This design was run with a modified .lib file in place of the original IHP SG13G2 PDK's. Gate delays, capacitances and power were changed (see the excerpt below), so these are not the results of the original IHP SG13G2. The PDK's .lef, .gds and wire RC files are unchanged.

File: src/rtl/sm_addsub_bcd_if.sv
// Operand/result bundle for the sign-magnitude add/sub + BCD unit.
// master drives operands and start; slave returns busy/done and the registered results.
interface sm_addsub_bcd_if #(
  parameter int W    = 8,
  parameter int NDIG = 3
);
  logic              start;
  logic              op;
  logic              sign_x;
  logic [W-1:0]      mag_x;
  logic              sign_y;
  logic [W-1:0]      mag_y;
  logic              busy;
  logic              done;
  logic              sign_out;
  logic [W:0]        mag_out;
  logic [4*NDIG-1:0] bcd_out;

  modport master (
    output start, op, sign_x, mag_x, sign_y, mag_y,
    input  busy, done, sign_out, mag_out, bcd_out
  );

  modport slave (
    input  start, op, sign_x, mag_x, sign_y, mag_y,
    output busy, done, sign_out, mag_out, bcd_out
  );
endinterface

File: src/rtl/sm_addsub_bcd.sv
// Sign-magnitude X+/-Y, then double-dabble to packed BCD; done pulses W+3 edges after start.
// No backpressure: start is taken only in IDLE, ignored while busy; outputs hold until next done.
module sm_addsub_bcd #(
  parameter int W    = 8,
  parameter int NDIG = 3,
  parameter int CW   = 4
) (
  input  logic             clk,
  input  logic             reset,
  sm_addsub_bcd_if.slave   bus
);
  localparam int BW = 4 * NDIG;

  typedef enum logic [1:0] {IDLE, CALC, CONV} state_t;

  state_t          state, stateNext;
  logic            sx, sy;
  logic [W-1:0]    mx, my;
  logic [W:0]      bin, resMag;
  logic            resSign;
  logic [BW-1:0]   scr;
  logic [CW-1:0]   cnt;
  logic            doneReg, signReg;
  logic [W:0]      magReg;
  logic [BW-1:0]   bcdReg;

  logic [W:0]      calcMag;
  logic            calcSign;
  logic [BW-1:0]   adj, scrNext;
  logic [W:0]      binNext;
  logic            lastStep;

  // Magnitude/sign of the signed sum; zero never carries a negative sign.
  always_comb begin
    calcMag  = '0;
    calcSign = 1'b0;
    if (sx == sy) begin
      calcMag  = {1'b0, mx} + {1'b0, my};
      calcSign = sx;
    end else if (mx > my) begin
      calcMag  = {1'b0, mx} - {1'b0, my};
      calcSign = sx;
    end else if (my > mx) begin
      calcMag  = {1'b0, my} - {1'b0, mx};
      calcSign = sy;
    end
    if (calcMag == '0) calcSign = 1'b0;
  end

  // One double-dabble step: add-3 to digits >= 5, then shift {scratch, binary} left.
  always_comb begin
    adj = scr;
    for (int d = 0; d < NDIG; d++) begin
      if (scr[4*d +: 4] >= 4'd5) adj[4*d +: 4] = scr[4*d +: 4] + 4'd3;
    end
    scrNext = BW'({adj, bin[W]});
    binNext = {bin[W-1:0], 1'b0};
  end

  assign lastStep = (state == CONV) && (cnt == CW'(1));

  always_ff @(posedge clk or posedge reset) begin
    if (reset) state <= IDLE;
    else       state <= stateNext;
  end

  always_comb begin
    stateNext = state;
    case (state)
      IDLE:    if (bus.start) stateNext = CALC;
      CALC:    stateNext = CONV;
      CONV:    if (lastStep) stateNext = IDLE;
      default: stateNext = IDLE;
    endcase
  end

  always_ff @(posedge clk or posedge reset) begin
    if (reset) begin
      sx      <= 1'b0;
      sy      <= 1'b0;
      mx      <= '0;
      my      <= '0;
      bin     <= '0;
      scr     <= '0;
      cnt     <= '0;
      resMag  <= '0;
      resSign <= 1'b0;
      doneReg <= 1'b0;
      signReg <= 1'b0;
      magReg  <= '0;
      bcdReg  <= '0;
    end else begin
      doneReg <= 1'b0;
      case (state)
        IDLE: if (bus.start) begin
          sx <= bus.sign_x;
          sy <= bus.sign_y ^ bus.op;
          mx <= bus.mag_x;
          my <= bus.mag_y;
        end
        CALC: begin
          bin     <= calcMag;
          resMag  <= calcMag;
          resSign <= calcSign;
          scr     <= '0;
          cnt     <= CW'(W + 1);
        end
        CONV: begin
          bin <= binNext;
          scr <= scrNext;
          cnt <= cnt - CW'(1);
          if (lastStep) begin
            doneReg <= 1'b1;
            signReg <= resSign;
            magReg  <= resMag;
            bcdReg  <= scrNext;
          end
        end
        default: ;
      endcase
    end
  end

  assign bus.busy     = (state != IDLE);
  assign bus.done     = doneReg;
  assign bus.sign_out = signReg;
  assign bus.mag_out  = magReg;
  assign bus.bcd_out  = bcdReg;
endmodule
File: src/flat_wrapper.sv
// flat-port wrapper written by rule: the top's interface ports become plain ports
module sm_addsub_bcd_flat 
#(
  parameter int W    = 8,
  parameter int NDIG = 3,
  parameter int CW   = 4
)
  (clk, reset, bus_start, bus_op, bus_sign_x, bus_mag_x, bus_sign_y, bus_mag_y, bus_busy, bus_done, bus_sign_out, bus_mag_out, bus_bcd_out);
  sm_addsub_bcd_if #(.W(W), .NDIG(NDIG)) bus_i ();
  input  logic clk;
  input  logic reset;
  input wire logic [$bits(bus_i.start)-1:0] bus_start;
  input wire logic [$bits(bus_i.op)-1:0] bus_op;
  input wire logic [$bits(bus_i.sign_x)-1:0] bus_sign_x;
  input wire logic [$bits(bus_i.mag_x)-1:0] bus_mag_x;
  input wire logic [$bits(bus_i.sign_y)-1:0] bus_sign_y;
  input wire logic [$bits(bus_i.mag_y)-1:0] bus_mag_y;
  output wire logic [$bits(bus_i.busy)-1:0] bus_busy;
  output wire logic [$bits(bus_i.done)-1:0] bus_done;
  output wire logic [$bits(bus_i.sign_out)-1:0] bus_sign_out;
  output wire logic [$bits(bus_i.mag_out)-1:0] bus_mag_out;
  output wire logic [$bits(bus_i.bcd_out)-1:0] bus_bcd_out;
  assign bus_i.start = bus_start;
  assign bus_i.op = bus_op;
  assign bus_i.sign_x = bus_sign_x;
  assign bus_i.mag_x = bus_mag_x;
  assign bus_i.sign_y = bus_sign_y;
  assign bus_i.mag_y = bus_mag_y;
  assign bus_busy = bus_i.busy;
  assign bus_done = bus_i.done;
  assign bus_sign_out = bus_i.sign_out;
  assign bus_mag_out = bus_i.mag_out;
  assign bus_bcd_out = bus_i.bcd_out;
  sm_addsub_bcd #(.W(W), .NDIG(NDIG), .CW(CW)) u_core (.clk(clk), .reset(reset), .bus(bus_i));
endmodule
File: config.mk
export PLATFORM = ihp-sg13g2
export DESIGN_NAME = sm_addsub_bcd_flat
export DESIGN_NICKNAME = d
export VERILOG_FILES = /design/src/rtl/sm_addsub_bcd_if.sv /design/src/rtl/sm_addsub_bcd.sv /design/src/flat_wrapper.sv
export SDC_FILE = /design/constraint.sdc
export NUM_CORES = 1
export LEC_CHECK = 0
export BUFFER_PORTS_ARGS = -buffer_cell sg13g2_buf_4
export CAP_MARGIN = 40
export CORE_MARGIN = 22
export CORE_UTILIZATION = 55
export CTS_CLUSTER_SIZE = 5
export DETAILED_ROUTE_END_ITERATION = 6
export LIB_FILES = /design/modified/sg13g2_stdcell_typ_1p20V_25C.lib
export PLACE_DENSITY = 0.87
export SLEW_MARGIN = 10
export SYNTH_ARGS = -nofsm -noshare
export SYNTH_HDL_FRONTEND = slang
export SYNTH_SLANG_ARGS = --single-unit
File: constraint.sdc
create_clock -name clk -period 2.95 [get_ports clk]
set_input_delay 0.59 -clock clk [delete_from_list [all_inputs] [get_ports clk]]
set_output_delay 0.59 -clock clk [all_outputs]
set_load 0.005 [all_outputs]
File: ihp-sg13g2_excerpts/config.mk
# Some lines of ihp-sg13g2/config.mk
# The design's config.mk overrides what is set with ?=.
export DONT_USE_CELLS += \
sg13g2_lgcp_1 \
sg13g2_sighold \
sg13g2_slgcp_1 \
sg13g2_dfrbp_2
export MIN_ROUTING_LAYER    ?= Metal2
export MAX_ROUTING_LAYER    ?= Metal5
File: ihp-sg13g2_excerpts/tech.lef
# Some lines of ihp-sg13g2/lef/sg13g2_tech.lef
LAYER Metal2
  TYPE ROUTING ;
  DIRECTION VERTICAL ;
  PITCH 0.48 ;
  WIDTH 0.20 ;
END Metal2
LAYER Metal3
  TYPE ROUTING ;
  DIRECTION HORIZONTAL ;
  PITCH 0.42 ;
  WIDTH 0.20 ;
END Metal3
LAYER Metal4
  TYPE ROUTING ;
  DIRECTION VERTICAL ;
  PITCH 0.48 ;
  WIDTH 0.20 ;
END Metal4
LAYER Metal5
  TYPE ROUTING ;
  DIRECTION HORIZONTAL ;
  PITCH 0.42 ;
  WIDTH 0.20 ;
END Metal5
# Some lines of ihp-sg13g2/lef/sg13g2_stdcell.lef
SITE CoreSite
  CLASS CORE ;
  SIZE 0.48 BY 3.78 ;
END CoreSite
File: ihp-sg13g2_excerpts/setRC.tcl
# Some lines of ihp-sg13g2/setRC.tcl
# kohm/um and pF/um, for estimates until the routed wires are extracted.
set_layer_rc -layer Metal2 -resistance 2.53519E-03 -capacitance 1.69121E-04
set_layer_rc -layer Metal3 -resistance 1.54329E-03 -capacitance 1.82832E-04
set_layer_rc -layer Metal4 -resistance 6.31424E-04 -capacitance 1.66454E-04
set_layer_rc -layer Metal5 -resistance 6.84051E-04 -capacitance 8.57431E-05
set_wire_rc -signal -resistance 2.07259E-03 -capacitance 1.73072E-04
set_wire_rc -clock -resistance 2.48603E-03 -capacitance 1.44812E-04
File: ihp-sg13g2_excerpts/modified/cells.lib
/* Modified .lib (not the original IHP SG13G2 values) */
/* An excerpt, not the whole library; the values are the modified ones that the flow read. Cells:
   for some kinds of gate, the type with the most instances after synthesis (run 1). Some cells of
   the worst setup path after synthesis (run 1) are included. Some of that path's arcs have their
   delay table, with only the index points near the path's slews and loads. Of an arc's conditions,
   only those that set its delay on the path are kept. Further tables are examples, with their first
   few index points only. Other cells, attributes and tables are omitted. */
/* /design/modified/sg13g2_stdcell_typ_1p20V_25C.lib (modified) */
library (sg13g2_stdcell_typ_1p20V_25C) {
  delay_model : table_lookup;
  capacitive_load_unit (1,pf);
  leakage_power_unit : "1pW";
  time_unit : "1ns";
  voltage_unit : "1V";
  input_threshold_pct_fall : 50;
  input_threshold_pct_rise : 50;
  nom_voltage : 1.2;
  output_threshold_pct_fall : 50;
  output_threshold_pct_rise : 50;
  slew_lower_threshold_pct_fall : 20;
  slew_lower_threshold_pct_rise : 20;
  slew_upper_threshold_pct_fall : 80;
  slew_upper_threshold_pct_rise : 80;
  power_lut_template (POWER_7x7ds1) {
    variable_1 : input_transition_time;
    variable_2 : total_output_net_capacitance;
  }
  lu_table_template (TIMING_DELAY_7x7ds1) {
    variable_1 : input_net_transition;
    variable_2 : total_output_net_capacitance;
  }
  power_lut_template (passive_POWER_7x1ds1) {
    variable_1 : input_transition_time;
  }
  cell (sg13g2_a21oi_1) {
    area : 9.072;
    cell_leakage_power : 114.477;
    pin (Y) {
      direction : "output";
      function : "!((A1*A2)+B1)";
      max_capacitance : 0.3;
    }
    pin (A1) {
      direction : "input";
      capacitance : 0.00310434;
      rise_capacitance : 0.0030755;
      fall_capacitance : 0.00313318;
    }
    pin (A2) {
      direction : "input";
      capacitance : 0.00314097;
      rise_capacitance : 0.00318869;
      fall_capacitance : 0.00309325;
    }
    pin (B1) {
      direction : "input";
      capacitance : 0.00296464;
      rise_capacitance : 0.00303726;
      fall_capacitance : 0.00289202;
    }
  }
  cell (sg13g2_a21oi_2) {
    area : 14.5152;
    pin (Y) {
      direction : "output";
      function : "!((A1*A2)+B1)";
      max_capacitance : 0.6;
      timing () {
        related_pin : "A2";
        timing_sense : negative_unate;
        timing_type : combinational;
        cell_fall (TIMING_DELAY_7x7ds1) {
          index_1 ("0.174, 0.3294");
          index_2 ("0.001, 0.0468");
          values ( \
            "0.116093, 0.278157", \
            "0.149129, 0.349566" \
          );
        }
      }
    }
    pin (A1) {
      direction : "input";
      capacitance : 0.00598743;
      rise_capacitance : 0.00593085;
      fall_capacitance : 0.006044;
    }
    pin (A2) {
      direction : "input";
      capacitance : 0.00626269;
      rise_capacitance : 0.0063565;
      fall_capacitance : 0.00616888;
    }
    pin (B1) {
      direction : "input";
      capacitance : 0.00580931;
      rise_capacitance : 0.0059551;
      fall_capacitance : 0.00566352;
    }
  }
  cell (sg13g2_and2_1) {
    area : 9.072;
    cell_leakage_power : 156.875;
    pin (X) {
      direction : "output";
      function : "(A*B)";
      max_capacitance : 0.3;
      timing () {
        related_pin : "A";
        timing_sense : positive_unate;
        timing_type : combinational;
        cell_rise (TIMING_DELAY_7x7ds1) {
          index_1 ("0.0186, 0.0966, 0.174");
          index_2 ("0.001, 0.0234, 0.039");
          values ( \
            "0.0483972, 0.0986099, 0.130513", \
            "0.0718957, 0.122819, 0.154667", \
            "0.087316, 0.138842, 0.170855" \
          );
        }
      }
    }
    pin (A) {
      direction : "input";
      capacitance : 0.00340703;
      rise_capacitance : 0.00340946;
      fall_capacitance : 0.00340459;
    }
    pin (B) {
      direction : "input";
      capacitance : 0.0033984;
      rise_capacitance : 0.00346993;
      fall_capacitance : 0.00332687;
    }
  }
  cell (sg13g2_buf_1) {
    area : 7.2576;
    cell_leakage_power : 163.269;
    pin (X) {
      direction : "output";
      function : "A";
      max_capacitance : 0.3;
    }
    pin (A) {
      direction : "input";
      capacitance : 0.0026029;
      rise_capacitance : 0.00263664;
      fall_capacitance : 0.00256916;
    }
  }
  cell (sg13g2_buf_16) {
    area : 45.36;
    pin (X) {
      direction : "output";
      function : "A";
      max_capacitance : 4.8;
      timing () {
        related_pin : "A";
        timing_sense : positive_unate;
        timing_type : combinational;
        cell_fall (TIMING_DELAY_7x7ds1) {
          index_1 ("0.0186, 0.0966, 0.174");
          index_2 ("0.001, 0.3744, 0.624");
          values ( \
            "0.0801661, 0.164541, 0.209946", \
            "0.127199, 0.213218, 0.258511", \
            "0.158427, 0.247039, 0.292485" \
          );
        }
      }
    }
    pin (A) {
      direction : "input";
      capacitance : 0.0196074;
      rise_capacitance : 0.0199362;
      fall_capacitance : 0.0192786;
    }
  }
  cell (sg13g2_dfrbpq_1) {
    area : 48.9888;
    cell_leakage_power : 1010.82;
    pin (Q) {
      direction : "output";
      function : "IQ";
      max_capacitance : 0.3;
      timing () {
        related_pin : "CLK";
        timing_sense : non_unate;
        timing_type : rising_edge;
        cell_fall (TIMING_DELAY_7x7ds1) {
          index_1 ("0.0186, 0.0966, 0.174");
          index_2 ("0.001, 0.0234");
          values ( \
            "0.141942, 0.192389", \
            "0.176542, 0.227105", \
            "0.199803, 0.250338" \
          );
        }
      }
    }
    pin (CLK) {
      direction : "input";
      capacitance : 0.00282507;
      rise_capacitance : 0.00302874;
      fall_capacitance : 0.00258746;
      internal_power () {
        rise_power (passive_POWER_7x1ds1) {
          index_1 ("0.0186, 0.0966, 0.174");
          values ( \
            "0.00905838, 0.00874161, 0.00876326" \
          );
        }
      }
    }
    pin (D) {
      direction : "input";
      capacitance : 0.00144801;
      rise_capacitance : 0.00143772;
      fall_capacitance : 0.00145831;
    }
    pin (RESET_B) {
      direction : "input";
      capacitance : 0.00518839;
      rise_capacitance : 0.00519852;
      fall_capacitance : 0.00517995;
    }
    ff (IQ,IQN) {
      clear : "RESET_B'";
      clocked_on : "CLK";
      next_state : "D";
    }
  }
  cell (sg13g2_inv_1) {
    area : 5.4432;
    cell_leakage_power : 95.7649;
    pin (Y) {
      direction : "output";
      function : "!(A)";
      max_capacitance : 0.3;
      timing () {
        related_pin : "A";
        timing_sense : negative_unate;
        timing_type : combinational;
        cell_rise (TIMING_DELAY_7x7ds1) {
          index_1 ("0.0186, 0.0966, 0.174");
          index_2 ("0.001, 0.0234");
          values ( \
            "0.0170687, 0.0704644", \
            "0.0330617, 0.105725", \
            "0.0410512, 0.133655" \
          );
        }
      }
    }
    pin (A) {
      direction : "input";
      capacitance : 0.00341227;
      rise_capacitance : 0.00347385;
      fall_capacitance : 0.00335069;
    }
  }
  cell (sg13g2_mux2_1) {
    area : 18.144;
    cell_leakage_power : 241.412;
    pin (X) {
      direction : "output";
      function : "(!S*A0)+(S*A1)";
      max_capacitance : 0.3;
      timing () {
        related_pin : "S";
        timing_sense : negative_unate;
        timing_type : combinational;
        when : "(A0 * !A1)";
        cell_rise (TIMING_DELAY_7x7ds1) {
          index_1 ("0.0186, 0.0966");
          index_2 ("0.001, 0.0234, 0.039");
          values ( \
            "0.134052, 0.214373, 0.265045", \
            "0.172681, 0.253122, 0.303811" \
          );
        }
      }
      internal_power () {
        related_pin : "S";
        rise_power (POWER_7x7ds1) {
          index_1 ("0.0186, 0.0966, 0.174");
          index_2 ("0.001, 0.0234, 0.039");
          values ( \
            "0.0108014, 0.0112543, 0.011287", \
            "0.0106927, 0.0111226, 0.0111921", \
            "0.0106555, 0.0110012, 0.0110745" \
          );
        }
      }
    }
    pin (A0) {
      direction : "input";
      capacitance : 0.00291958;
      rise_capacitance : 0.00296416;
      fall_capacitance : 0.00287498;
    }
    pin (A1) {
      direction : "input";
      capacitance : 0.00302884;
      rise_capacitance : 0.00307325;
      fall_capacitance : 0.00298444;
    }
    pin (S) {
      direction : "input";
      capacitance : 0.00530283;
      rise_capacitance : 0.00535142;
      fall_capacitance : 0.00525423;
    }
  }
  cell (sg13g2_nand2_1) {
    area : 7.2576;
    cell_leakage_power : 114.556;
    pin (Y) {
      direction : "output";
      function : "!(A*B)";
      max_capacitance : 0.3;
    }
    pin (A) {
      direction : "input";
      capacitance : 0.00363627;
      rise_capacitance : 0.00368883;
      fall_capacitance : 0.00358372;
    }
    pin (B) {
      direction : "input";
      capacitance : 0.00375243;
      rise_capacitance : 0.003901;
      fall_capacitance : 0.00360385;
    }
  }
  cell (sg13g2_nand4_1) {
    area : 10.8864;
    pin (Y) {
      direction : "output";
      function : "!(A*B*C*D)";
      max_capacitance : 0.3;
      timing () {
        related_pin : "B";
        timing_sense : negative_unate;
        timing_type : combinational;
        cell_fall (TIMING_DELAY_7x7ds1) {
          index_1 ("0.0186, 0.0966");
          index_2 ("0.001, 0.0234");
          values ( \
            "0.0754966, 0.26415", \
            "0.102931, 0.298099" \
          );
        }
      }
    }
    pin (A) {
      direction : "input";
      capacitance : 0.0036175;
      rise_capacitance : 0.00365711;
      fall_capacitance : 0.00357787;
    }
    pin (B) {
      direction : "input";
      capacitance : 0.00379303;
      rise_capacitance : 0.00391479;
      fall_capacitance : 0.00367125;
    }
    pin (C) {
      direction : "input";
      capacitance : 0.00381663;
      rise_capacitance : 0.00395441;
      fall_capacitance : 0.00367885;
    }
    pin (D) {
      direction : "input";
      capacitance : 0.00377917;
      rise_capacitance : 0.0039328;
      fall_capacitance : 0.00362555;
    }
  }
  cell (sg13g2_nor2_1) {
    area : 7.2576;
    cell_leakage_power : 144.287;
    pin (Y) {
      direction : "output";
      function : "!(A+B)";
      max_capacitance : 0.3;
      timing () {
        related_pin : "A";
        timing_sense : negative_unate;
        timing_type : combinational;
        cell_rise (TIMING_DELAY_7x7ds1) {
          index_1 ("0.0186, 0.0966");
          index_2 ("0.001, 0.0234");
          values ( \
            "0.0440453, 0.181563", \
            "0.0688911, 0.214242" \
          );
        }
      }
    }
    pin (A) {
      direction : "input";
      capacitance : 0.00310149;
      rise_capacitance : 0.00307242;
      fall_capacitance : 0.00313056;
    }
    pin (B) {
      direction : "input";
      capacitance : 0.00297744;
      rise_capacitance : 0.00305263;
      fall_capacitance : 0.00290225;
    }
  }
  cell (sg13g2_o21ai_1) {
    area : 9.072;
    cell_leakage_power : 186.161;
    pin (Y) {
      direction : "output";
      function : "!((A1+A2)*B1)";
      max_capacitance : 0.3;
      timing () {
        related_pin : "A1";
        timing_sense : negative_unate;
        timing_type : combinational;
        cell_rise (TIMING_DELAY_7x7ds1) {
          index_1 ("0.0186, 0.0966");
          index_2 ("0.001, 0.0234, 0.039");
          values ( \
            "0.0802098, 0.268352, 0.397181", \
            "0.114418, 0.307238, 0.436406" \
          );
        }
      }
      internal_power () {
        related_pin : "B1";
        rise_power (POWER_7x7ds1) {
          index_1 ("0.0186, 0.0966");
          index_2 ("0.001, 0.0234, 0.039");
          values ( \
            "0.0017434, 0.00227209, 0.00226424", \
            "0.00158552, 0.00202911, 0.00206923" \
          );
        }
      }
    }
    pin (A1) {
      direction : "input";
      capacitance : 0.00333783;
      rise_capacitance : 0.00342954;
      fall_capacitance : 0.00324613;
    }
    pin (A2) {
      direction : "input";
      capacitance : 0.00330719;
      rise_capacitance : 0.00349226;
      fall_capacitance : 0.00312212;
    }
    pin (B1) {
      direction : "input";
      capacitance : 0.00317753;
      rise_capacitance : 0.00326662;
      fall_capacitance : 0.00308844;
    }
  }
  cell (sg13g2_or2_1) {
    area : 9.072;
    pin (X) {
      direction : "output";
      function : "(A+B)";
      max_capacitance : 0.3;
      timing () {
        related_pin : "B";
        timing_sense : positive_unate;
        timing_type : combinational;
        cell_fall (TIMING_DELAY_7x7ds1) {
          index_1 ("0.174, 0.3294");
          index_2 ("0.001, 0.0234");
          values ( \
            "0.116735, 0.172477", \
            "0.144181, 0.202429" \
          );
        }
      }
    }
    pin (A) {
      direction : "input";
      capacitance : 0.00251812;
      rise_capacitance : 0.00250849;
      fall_capacitance : 0.00252775;
    }
    pin (B) {
      direction : "input";
      capacitance : 0.00234306;
      rise_capacitance : 0.00239594;
      fall_capacitance : 0.00229018;
    }
  }
  cell (sg13g2_or4_1) {
    area : 14.5152;
    cell_leakage_power : 193.61;
    pin (X) {
      direction : "output";
      function : "(A+B+C+D)";
      max_capacitance : 0.3;
    }
    pin (A) {
      direction : "input";
      capacitance : 0.00263961;
      rise_capacitance : 0.00265304;
      fall_capacitance : 0.00262617;
    }
    pin (B) {
      direction : "input";
      capacitance : 0.00254709;
      rise_capacitance : 0.0025829;
      fall_capacitance : 0.0025113;
    }
    pin (C) {
      direction : "input";
      capacitance : 0.00251368;
      rise_capacitance : 0.00256568;
      fall_capacitance : 0.00246169;
    }
    pin (D) {
      direction : "input";
      capacitance : 0.00242994;
      rise_capacitance : 0.0025363;
      fall_capacitance : 0.00232357;
    }
  }
  cell (sg13g2_xnor2_1) {
    area : 14.5152;
    cell_leakage_power : 397.325;
    pin (Y) {
      direction : "output";
      function : "!(A^B)";
      max_capacitance : 0.3;
      timing () {
        related_pin : "A";
        timing_sense : non_unate;
        timing_type : combinational;
        cell_rise (TIMING_DELAY_7x7ds1) {
          index_1 ("0.0186, 0.0966");
          index_2 ("0.001, 0.0234");
          values ( \
            "0.0679951, 0.233019", \
            "0.102422, 0.273229" \
          );
        }
      }
    }
    pin (A) {
      direction : "input";
      capacitance : 0.00787051;
      rise_capacitance : 0.00791697;
      fall_capacitance : 0.00782404;
    }
    pin (B) {
      direction : "input";
      capacitance : 0.00712363;
      rise_capacitance : 0.00715345;
      fall_capacitance : 0.00709381;
    }
  }
}
The following results are with the modified .lib, not the original.
Word level (Yosys, flattened, before mapping)
Index checks and enable logic that the tools add are counted.
{ "op_classes": {"reduce_logical": 8, "muxes": 18, "n_bitwise": 1, "order_cmp": 5, "add_sub_neg": 7, "n_eq_ne": 6} }
{ "ops": {"columns": ["op", "n"], "rows": [
  ["9-bit 2-to-1 mux", 3],
  ["12-bit one-hot mux with 2 select lines", 1],
  ["9-bit one-hot mux with 2 select lines", 1],
  ["8-bit by 8-bit subtractor with 9-bit output", 2],
  ["8-bit greater-than comparator", 2],
  ["4-bit by 3-bit >= comparator with 1-bit output (second input constant)", 3],
  ["8-bit by 8-bit adder with 9-bit output", 1],
  ["9-bit logical NOT", 1],
  ["4-bit by 2-bit adder with 4-bit output (second input constant)", 2],
  ["4-bit 2-to-1 mux", 2],
  ["4-bit one-hot mux with 2 select lines", 1],
  ["1-bit 2-to-1 mux", 6],
  ["2-bit one-hot mux with 3 select lines", 1],
  ["2-bit AND reduction", 3],
  ["4-bit by 1-bit == test with 1-bit output (second input constant)", 1],
  ["2-bit 2-to-1 mux", 2],
  ["2-bit nonzero test", 2],
  ["4-bit by 1-bit subtractor with 4-bit output (second input constant)", 1],
  ["3-bit by 2-bit adder with 3-bit output (second input constant)", 1],
  ["3-bit 2-to-1 mux", 1],
  ["2-bit by 1-bit == test with 1-bit output (second input constant)", 1],
  ["2-bit == test (second input constant)", 1],
  ["2-bit logical NOT", 1],
  ["2-bit by 1-bit inequality test with 1-bit output (second input constant)", 1],
  ["other kinds (4)", 4]
]} }
{ "word_totals": {"in_bits": 22, "reg_bits": 78} }

Logic depth before layout (Yosys ltp)
Gate-level depths: netlist (run 1).
{ "depth": {"depth_word": 6, "ltp_mapped": 13, "mapped_depth_nobuf": 10} }

Worst setup path before layout (run 1)
Ideal clock, no wire load.
{ "synth_timing": {"path_kind": "register -> register", "from": "reg u_core.mx[0]", "to": "reg u_core.bin[3]", "synth_period_minus_slack_ps": 2092, "required_time_ps": 2840, "path_stages_with_launch": 13, "arrival_ps": 1982, "slack_ps": 858, "setup_ps": 110, "cell_sequence": "dfrbpq_1 -> buf_16 -> nand2b_2 -> a221oi_1 -> a21oi_2 -> nand4_1 -> nand4_1 -> or2_1 -> buf_1 -> mux2_1 -> nand4_1 -> a21oi_1 -> nand2b_1"} }
{ "synth_via": {"elab_chain_cells": 5, "word_cells_on_any_way": 9} }
{ "synth_lines": {"columns": ["item", "line_no", "text"], "rows": [
  ["start: declaration", "sm_addsub_bcd.sv:18", "logic [W-1:0] mx, my;"],
  ["start signal: assignment", "sm_addsub_bcd.sv:98", "mx <= bus.mag_x;"],
  ["8-bit by 8-bit subtractor with 9-bit output / 8-bit greater-than comparator (equally long branches)", "sm_addsub_bcd.sv:44, sm_addsub_bcd.sv:43", null],
  ["9-bit 2-to-1 mux", "sm_addsub_bcd.sv:43", "end else if (my > mx) begin"],
  ["9-bit 2-to-1 mux", "sm_addsub_bcd.sv:40", "end else if (mx > my) begin"],
  ["9-bit 2-to-1 mux (*)", "sm_addsub_bcd.sv:37", "if (sx == sy) begin"],
  ["9-bit one-hot mux with 2 select lines (*)", "sm_addsub_bcd.sv:94", "case (state)"],
  ["end signal: assignment", "sm_addsub_bcd.sv:102", "bin <= calcMag;"],
  ["end signal: assignment", "sm_addsub_bcd.sv:109", "bin <= binNext;"],
  ["end: declaration", "sm_addsub_bcd.sv:19", "logic [W:0] bin, resMag;"]
]} }
Every way passes the cells marked *; elsewhere a longest branch is shown, timed or not.
A chain may end at the register's enable or synchronous reset.

Worst setup path after layout (run 1)
{ "layout_timing": {"from": "reg u_core.my[0]", "to": "reg u_core.bin[7]"} }
{ "layout_via": {"elab_chain_cells": 5, "word_cells_on_any_way": 9} }
{ "layout_lines": {"columns": ["item", "line_no", "text"], "rows": [
  ["start: declaration", "sm_addsub_bcd.sv:18", null],
  ["start signal: assignment", "sm_addsub_bcd.sv:99", "my <= bus.mag_y;"],
  ["8-bit by 8-bit subtractor with 9-bit output / 8-bit greater-than comparator (equally long branches)", "sm_addsub_bcd.sv:44, sm_addsub_bcd.sv:43", null],
  ["9-bit 2-to-1 mux", "sm_addsub_bcd.sv:43", null],
  ["9-bit 2-to-1 mux", "sm_addsub_bcd.sv:40", null],
  ["9-bit 2-to-1 mux (*)", "sm_addsub_bcd.sv:37", null],
  ["9-bit one-hot mux with 2 select lines (*)", "sm_addsub_bcd.sv:94", null]
]} }
Marks and branches as above.

Use of the excerpt's cells after synthesis (run 1)
{ "synth_cell_usage": {"columns": ["cell", "n", "total_area_um2"], "rows": [
  ["dfrbpq_1", 78, 3821.1],
  ["o21ai_1", 63, 571.5],
  ["nand2_1", 58, 420.9],
  ["nor2_1", 44, 319.3],
  ["a21oi_1", 42, 381.0],
  ["mux2_1", 39, 707.6],
  ["buf_1", 27, 196.0],
  ["inv_1", 19, 103.4],
  ["and2_1", 12, 108.9],
  ["xnor2_1", 10, 145.2],
  ["nand4_1", 8, 87.1],
  ["or4_1", 5, 72.6],
  ["or2_1", 4, 36.3],
  ["buf_16", 2, 90.7],
  ["a21oi_2", 2, 29.0],
  ["types not in the excerpt (22)", 157, 1850.3],
  ["all cells", 570, 8941.0]
]} }

Slew, load and delay along the worst setup path after synthesis (run 1)
Ideal clock, no wire load.
{ "synth_launch": {"path_kind": "register -> register", "launch_clk_at_ns": 0.0000} }
{ "synth_arcs": {"columns": ["cell", "pins", "edges", "in_slew_ns", "output_load_pF", "cell_delay_ns"], "rows": [
  ["dfrbpq_1", "CLK->Q", "rise->fall", 0.0000, 0.0193, 0.1748],
  ["buf_16", "A->X", "fall->fall", 0.0615, 0.0310, 0.1129],
  ["nand2b_2", "A_N->Y", "fall->fall", 0.0295, 0.0201, 0.1409],
  ["a221oi_1", "B2->Y", "fall->rise", 0.0779, 0.0064, 0.2377],
  ["a21oi_2", "A2->Y", "rise->fall", 0.2013, 0.0169, 0.1804],
  ["nand4_1", "C->Y", "fall->rise", 0.1173, 0.0039, 0.0850],
  ["nand4_1", "B->Y", "rise->fall", 0.0794, 0.0162, 0.2284],
  ["or2_1", "B->X", "fall->fall", 0.2250, 0.0026, 0.1297],
  ["buf_1", "A->X", "fall->fall", 0.0275, 0.0163, 0.1196],
  ["mux2_1", "S->X", "fall->rise", 0.0751, 0.0039, 0.1726],
  ["nand4_1", "D->Y", "rise->fall", 0.0431, 0.0095, 0.1688],
  ["a21oi_1", "A2->Y", "fall->rise", 0.1544, 0.0029, 0.1445],
  ["nand2b_1", "A_N->Y", "rise->rise", 0.0861, 0.0014, 0.0872]
]} }
{ "synth_capture": {"arrival_ns": 1.9824, "required_time_ns": 2.8400, "slack_ns": 0.8576} }

The following results are with the modified .lib, not the original.
==> results.toml, run 1 <==
[grt]
antenna_found_initial = 0
grt_pass1_vias = 4063
grt_pass1_wl_um = 24900
grt_max_degree = 17
track_usage_pct = 7.32
grt-ovfl-total = 0

[place]
gp_congestion = 0.489
post-dp-hpwl_um = 11900
portBuffers = 45

[run_status]
run_status = "finished with violations"
violations = "fanout limit"

[synthesis]
syn_avg_cell_area_um2 = 15.7
yosys.area.top_type_share_pct = 42.7
synthCells = 570
seq_area_frac_synth_pct = 42.7
synth_top_flop_cell = "dfrbpq_1"
ys_types = 37
netlist_area_mm2 = 0.00894
ys_ff_latch = 78
yosysWarnings = 1
synth_area_leaders = "dfrbpq_1 43%, mux2_1 7.9%, o21ai_1 6.4%"
yosys.area.top_type = "dfrbpq_1"
syn_nets = 592
synth.most_common_cell = "dfrbpq_1"
synth_common_cells = "78 x dfrbpq_1, 63 x o21ai_1, 58 x nand2_1, 44 x nor2_1, 42 x a21oi_1"

[final_layout]
drive_gt1_share_pct = 11.9
syn_to_final_growth_pct = 8.91
seqCellArea_mm2 = 0.00382
multi_input_area_mm2 = 0.00437
utilization_pct = 61.4
n_antenna_cell = 0
layout.nets = 659
n_fill_cell = 809

[setup_path]
r2r_cells = 10
crit_required_ns = 3.30
crit_arrival_ns = 2.83
cp_max_fo = 8
regToRegSetupSlack_ns = 0.47
start_kind = "flop"
r2r_end = "u_core.bin[7]$_DFFE_PP0P_"
critical_path_class = "flop to flop"
r2r_start = "u_core.my[0]$_DFFE_PP0P_"
cp-end-kind = "flop"
crit_path_start = "u_core.my[0]$_DFFE_PP0P_"

[clocking]
hold_buffers = 0
cts_resized = 0
cts_sinks = 78
root_buffer = "buf_4"
numCtsBuffers = 17
post-cts-setup-buffer-count = 0
cts_tree = "built"
clk_latency_ns = 0.46
path_clk_slew_ns = 0.05
cts_buffer_depth = 2
htreeDepth = 4

[run]
maxCapViolations = 0

[route]
drc = 0
ant_nets = 0
post_drt_wl_per_cell_um = 23.9
totalWireLength_um = 15200
viasPerCell = 6.65
drt_iter0_drc = 309
vias = 4238
first_pass_iters = 5

[worst_hold_path]
hold_class = "flop to flop"
hold_depth = 2
hold_end = "u_core.resMag[3]$_DFFE_PP0P_"
hp-start = "u_core.resMag[3]$_DFFE_PP0P_"

[timing]
drv_fanout = 1
holdWs_ns = 0.284
rsz0062_at_grt = "false"
hold_viol = 0
timing.final.crit_share_pct = 84.0
setup_tns_ns = 0
slew_headroom_pct = 78.6
setup_viol = 0
fmax_mhz = 403
period_minus_slack_ns = 2.48
fin_worst_skew_ns = 0.00600
drv_slew = 0
worstMarginPinSlew_ns = 0.536

[floorplan]
dieHeight_um = 172
die_area_mm2 = 0.0294
n_tap_cell = 0
io_pins = 46
fp.dieW_um = 172
start_util_pct = 56.4
num_rows = 33
core_area_mm2 = 0.0159
worst max-delay path by stage:
stage	end	slack [ns]
after CTS	u_core.bin[7]$_DFFE_PP0P_	0.50
after detailed placement	u_core.bin[7]$_DFFE_PP0P_	0.50
final	u_core.bin[7]$_DFFE_PP0P_	0.47
after global routing	u_core.bin[7]$_DFFE_PP0P_	0.28
after floorplan	u_core.bin[3]$_DFFE_PP0P_	0.86
after global placement	u_core.bin[6]$_DFFE_PP0P_	0.65
metal layers:
layer | GRT usage [%] | up-vias | routed length [um]
Metal2 | 19.5 | 1893 | 7990
Metal3 | 10.7 | 173 | 6400
Metal1 | - | 2165 | -
Metal4 | 0.158 | 7 | 786
Metal5 | 0 | - | 62
through the flow:
step                      instances  setup WS [ns]  cell area, um2
after CTS                       637          0.501            9740
final                           637          0.471            9740
after global routing            637          0.280            9740
after detailed placement        618          0.505            9330
after global placement          618          0.649            9330
after floorplan                 570          0.858            8940
cells by family after synthesis:
group	Yosys count	share of synthesized area [%]
mux	41	8.36
simple gates	225	22.0
xor+xnor	17	2.76
flops	78	42.7
compound gates	140	15.7
buf+inv	69	8.44
cells in the final DEF, fill, tap and decap left out, drive strengths merged:
cell / count
or3: 1
nand2b: 19
mux2: 41
nor2b: 18
nor2: 45
or4: 5
a221oi: 13
xnor2: 10
o21ai: 63
nand3: 31
and2: 12
nor4: 3
a21oi: 44
dfrbpq: 78
and4: 1
or2: 5
buf: 115
nand2: 59
xor2: 7
nand3b: 6
inv: 21
a22oi: 9
nand4: 8
a21o: 11
and3: 2
nor3: 10
area by class of cell:
class / instances / area share, %
inverters: 21 / 1.21
repair buffers: 96 / 10.5
multi-input cells: 423 / 44.8
clock buffers: 19 / 4.21
flip-flops and latches: 78 / 39.2
critical path, cell delays in order (launching register included):
cell      delay (ns)
dfrbpq_1        0.27
a21oi_2         0.12
o21ai_1         0.24
a221oi_1        0.25
nand3b_1        0.25
a221oi_1        0.37
nor3_1          0.09
or4_1           0.18
a221oi_1        0.24
a21oi_1         0.19
mux2_1          0.16
flip-flops by register name, indices dropped and copies added (netlist names):
name                 flops
u_core.bin               9
u_core.bus.done          1
u_core.bus.mag_out       9
u_core.bus.bcd_out      12
u_core.scr              12
u_core.mx                8
u_core.sx                1
u_core.cnt               4
u_core.sy                1
u_core.resSign           1
u_core.my                8
u_core.resMag            9
u_core.state             2
u_core.bus.sign_out      1
Power of run 1 is left out: the tool's default activity adds up to more than one toggle a clock period on the data nets, which glitch-free logic cannot reach.
==> inputs of run 2 (changes only) <==
--- a/config.mk
+++ b/config.mk
@@ -8,11 +8,11 @@
 export BUFFER_PORTS_ARGS = -buffer_cell sg13g2_buf_4
 export CAP_MARGIN = 40
 export CORE_MARGIN = 22
-export CORE_UTILIZATION = 55
+export CORE_UTILIZATION = 54
 export CTS_CLUSTER_SIZE = 5
 export DETAILED_ROUTE_END_ITERATION = 6
 export LIB_FILES = /design/modified/sg13g2_stdcell_typ_1p20V_25C.lib
-export PLACE_DENSITY = 0.87
+export PLACE_DENSITY = 0.89
 export SLEW_MARGIN = 10
 export SYNTH_ARGS = -nofsm -noshare
 export SYNTH_HDL_FRONTEND = slang
==> constraint.sdc (replaced) <==
create_clock -name clk -period 2 [get_ports clk]
set_input_delay 0.4 -clock clk [delete_from_list [all_inputs] [get_ports clk]]
set_output_delay 0.4 -clock clk [all_outputs]
set_load 0.005 [all_outputs]
The following results are with the modified .lib, not the original.
==> run 2 against run 1 <==
The flow finishes with violations (fanout limit, setup timing). Non-clock buffer count rose by 81. Count of clock-buffer cells in the layout did not move. Core utilization rose by 3.9 points. Largest cell class unchanged.
==> results.toml, run 2 (same netlist as run 1, synthesis figures left out) <==
[run_status]
run_status = "finished with violations"
violations = "fanout limit, setup timing"

[final_layout]
design_area_mm2 = 0.0104
final_cell_mix = "118 x buf_1, 75 x dfrbpq_1, 63 x o21ai_1"
final_common_cell = "buf_1"
syn_to_final_growth_pct = 16.6
n_antenna_cell = 0
layout.nets = 740
drive_gt1_share_pct = 13.8

[grt]
grt.metal2_usage_pct = 21.9
grt_busiest_layer = "Metal2"
use_metal3_pct = 11.6
use_metal4_pct = 0.484
grt-ovfl-total = 0
grt_pass1_wl_um = 28200
grt_max_degree = 17
track_usage_pct = 8.18
antenna_found_initial = 0
grt_pass1_vias = 4526

[timing]
fmax_mhz = 429
drv_fanout = 1
setup_viol = 17
hold_viol = 0
period_minus_slack_ns = 2.33
setup_tns_ns = -3.53
timing.final.crit_share_pct = 117
fin_worst_skew_ns = 0.00780
rsz0062_at_grt = "true"
worstMarginPinSlew_ns = 0.384
holdWs_ns = 0.157
slew_headroom_pct = 84.7
drv_slew = 0
setup_ws_ns = -0.332

[setup_path]
cp_slowest_cell = "a221oi_1"
crit_required_ns = 2.35
critical_path_class = "flop to flop"
crit_arrival_ns = 2.68
crit_path_cell_trace = "a21oi_2 -> o21ai_1 -> a221oi_1 -> nand3b_1 -> a221oi_1 -> buf_2 -> a21o_1 -> a221oi_1 -> buf_1 -> and4_1 -> a21oi_2"
critPathMostFrequentCell = "a221oi_1"
start_kind = "flop"
cp-end-kind = "flop"
max_stage_delay_ns = 0.38
cp_max_fo = 5

[place]
portBuffers = 45
gp_congestion = 0.504
post-dp-hpwl_um = 13200
placed_cell_area_mm2 = 0.00982

[route]
viasPerCell = 6.55
drc = 0
post_drt_wl_per_cell_um = 24.3
first_pass_iters = 5
route.metal3.wl_um = 6880
ant_nets = 0
wl_metal4_um = 1440
drt_iter0_drc = 280
metal2Wirelength_um = 9040
vias = 4700
totalWireLength_um = 17400

[clocking]
clk_latency_ns = 0.46
path_clk_slew_ns = 0.05
root_buffer = "buf_4"
numCtsBuffers = 17
cts_buffer_depth = 2
htreeDepth = 4
hold_buffers = 0
cts_sinks = 78
cts_tree = "built"

[floorplan]
start_util_pct = 55.9
num_rows = 33
dieHeight_um = 173
core_area_mm2 = 0.0160
io_pins = 46
die_area_mm2 = 0.0298
n_tap_cell = 0
fp.dieW_um = 173

[worst_hold_path]
hold_class = "primary input to flop"

[run]
maxCapViolations = 0
==> run 2: worst paths after layout <==
| check | from | endpoint | slack, ns | cells past startpoint |
|---|---|---|---|---|
| max in group asynchronous | reset | u_core.bus.bcd_out[7]$_DFFE_PP0P_ | 1.07 | 4 |
| hold / removal | bus_sign_x | u_core.sx$_DFFE_PP0P_ | 0.16 | 2 |
| min in group asynchronous | reset | u_core.resMag[2]$_DFFE_PP0P_ | 0.21 | 2 |
| setup reg to reg | u_core.my[0]$_DFFE_PP0P_ | u_core.resSign$_DFFE_PP0P_ | -0.33 | 11 |
| hold reg to reg | u_core.bus.bcd_out[9]$_DFFE_PP0P_ | u_core.bus.bcd_out[9]$_DFFE_PP0P_ | 0.28 | 2 |
| setup / recovery | u_core.my[0]$_DFFE_PP0P_ | u_core.resSign$_DFFE_PP0P_ | -0.33 | 11 |
==> run 2: metrics by stage <==
| stage | std cells | setup slack [ns] | util (%) |
|---|---|---|---|
| after floorplan | 570 | -0.0803 | - |
| after global placement | 684 | -0.221 | 61.4 |
| after detailed placement | 684 | -0.422 | 61.4 |
| after CTS | 715 | -0.192 | 65.0 |
| after global routing | 718 | -0.465 | 65.2 |
| final | 718 | -0.332 | 65.2 |
==> run 2: critical path: cells and delay by family (launching register included) <==
family	cells	cell delay, ns
buf+inv	2	0.35
flops	1	0.21
simple gates	2	0.30
compound gates	7	1.35
==> run 2: final cells by class <==
type,count,area [um2]
inverter,21,118
timing repair buffer,177,1670
sequential,78,3830
multi-input combinational,423,4400
fill,757,5560
clock buffer,19,410
==> run 2: what timing repair did <==
action | CTS | global route
setup endpoints to repair | 17 | 17
endpoints found under the hold margin | 0 | 0
gates resized for setup | 11 | 5
pin swaps | 24 | 21
setup buffers | 13 | 4
==> run 2: layer usage <==
layer,part of all wire (%),up-vias
Metal3,39,283
Metal5,0.56,-
Metal2,52,2074
Metal1,-,2330
Metal4,8.2,13
Power of run 2 is left out for the same reason.
==> inputs of run 3 (changes only) <==
--- a/config.mk
+++ b/config.mk
@@ -7,6 +7,7 @@
 export LEC_CHECK = 0
 export BUFFER_PORTS_ARGS = -buffer_cell sg13g2_buf_4
 export CAP_MARGIN = 40
+export CORE_ASPECT_RATIO = 0.6
 export CORE_MARGIN = 22
 export CORE_UTILIZATION = 54
 export CTS_CLUSTER_SIZE = 5
The following results are with the modified .lib, not the original.
==> run 3 against run 2 <==
The run still ends with fanout limit, setup timing unresolved. Count of clock-buffer cells in the layout unchanged. Wire length up 9.9%. Sequential share of layout area down 1.5 points. Setup slack worse by 0.046 ns. Non-clock buffer count up 5. Critical path type unchanged. Critical endpoint unchanged.
==> results.toml, run 3 (same netlist as run 1, synthesis figures left out) <==
[place]
gp_congestion = 0.505
post-dp-hpwl_um = 14200
portBuffers = 45
place_inst = 683
place_ws_ns = -0.416
placed_cell_area_mm2 = 0.00983

[final_layout]
final_cell_mix = "118 x buf_1, 74 x dfrbpq_1, 63 x o21ai_1"
drive_gt1_share_pct = 14.8
design_area_mm2 = 0.0109
layout.nets = 745
syn_to_final_growth_pct = 21.6
n_antenna_cell = 0
fin_cells = 723
final_common_cell = "buf_1"
n_fill_cell = 732

[clocking]
cts_buffer_depth = 2
path_clk_slew_ns = 0.04
root_buffer = "buf_8"
numCtsBuffers = 17
clk_latency_ns = 0.41
htreeDepth = 4
cts_tree = "built"
cts_sinks = 78

[timing]
rsz0062_at_grt = "true"
drv_slew = 0
worstMarginPinSlew_ns = 0.358
holdWs_ns = 0.205
slew_headroom_pct = 85.7
drv_fanout = 1
setup_ws_ns = -0.377
period_minus_slack_ns = 2.38
fmax_mhz = 421
fin_worst_skew_ns = 0.0169
hold_viol = 0
timing.final.crit_share_pct = 119
setup_viol = 17

[route]
drt_iter0_drc = 500
post_drt_wl_per_cell_um = 26.5
viasPerCell = 6.63
drc = 0
ant_nets = 0
totalWireLength_um = 19200
vias = 4790
first_pass_iters = 5

[floorplan]
start_util_pct = 54.9
fp.dieW_um = 210
core_area_mm2 = 0.0163
num_rows = 26
io_pins = 46
die_area_mm2 = 0.0302
dieHeight_um = 144
n_tap_cell = 0

[worst_hold_path]
hold_depth = 2
hold_class = "primary input to flop"

[setup_path]
cp-end-kind = "flop"
crit_arrival_ns = 2.67
r2r_cells = 13
crit_path_cell_trace = "buf_8 -> nand2b_2 -> a221oi_1 -> a21oi_2 -> buf_1 -> buf_1 -> a221oi_1 -> o21ai_1 -> a21o_1 -> o21ai_1 -> and3_1 -> and4_1 -> a21oi_2"
max_stage_delay_ns = 0.25
critical_path_class = "flop to flop"
start_kind = "flop"
crit_required_ns = 2.29
cp_max_fo = 4
cp_slowest_cell = "o21ai_1"

[grt]
antenna_found_initial = 0
grt_max_degree = 17
track_usage_pct = 8.61
grt-ovfl-total = 0
grt_pass1_vias = 4649
grt_pass1_wl_um = 30100

[run_status]
violations = "fanout limit, setup timing"
run_status = "finished with violations"

[run]
maxCapViolations = 0
## run 3: timing repair
action	in CTS	in global routing
gates resized for setup	15	7
hold buffers	0	0
pin swaps	25	15
setup endpoints to repair	16	17
setup buffers	17	6
## run 3: metrics by stage
stage / util (%) / TNS (ns)
6_report: 66.8 / -4.57
5_1_grt: 66.8 / -6.83
4_1_cts: 66.4 / -2.70
3_5_place_dp: 60.4 / -4.54
3_3_place_gp: 60.3 / -2.44
2_1_floorplan: - / -0.145
## run 3: path summary, 6_finish.rpt
path / from / endpoint / slack, ns
min reg2reg: u_core.resMag[8]$_DFFE_PP0P_ / u_core.resMag[8]$_DFFE_PP0P_ / 0.28
max reg2reg: u_core.mx[0]$_DFFE_PP0P_ / u_core.resSign$_DFFE_PP0P_ / -0.38
min in group asynchronous: reset / u_core.bus.mag_out[7]$_DFFE_PP0P_ / 0.38
max: u_core.mx[0]$_DFFE_PP0P_ / u_core.resSign$_DFFE_PP0P_ / -0.38
min: bus_mag_y[1] / u_core.my[1]$_DFFE_PP0P_ / 0.21
max in group asynchronous: reset / u_core.mx[1]$_DFFE_PP0P_ / 0.74
## run 3: cell type report
type	instances	area, um2	share of cell area [%]
sequential	78	3830	35.2
clock buffer	19	767	7.06
multi-input combinational	423	4420	40.6
timing repair buffer	182	1750	16.0
inverter	21	118	1.08
## run 3: critical path, delay by kind of cell (launching register included)
kind / cells / cell delay [ns]
and+or+nand+nor: 3 / 0.41
DFF: 1 / 0.19
AOI/OAI and AO/OA: 7 / 1.30
buffers and inverters: 3 / 0.36
## run 3: metal layers
metal	up-vias	track usage (%)	routed length (um)
Metal3	249	13.1	8280
Metal5	-	0	27
Metal2	2190	22.3	9640
Metal1	2347	-	-
Metal4	4	0.418	1220
Power of run 3 is left out for the same reason.
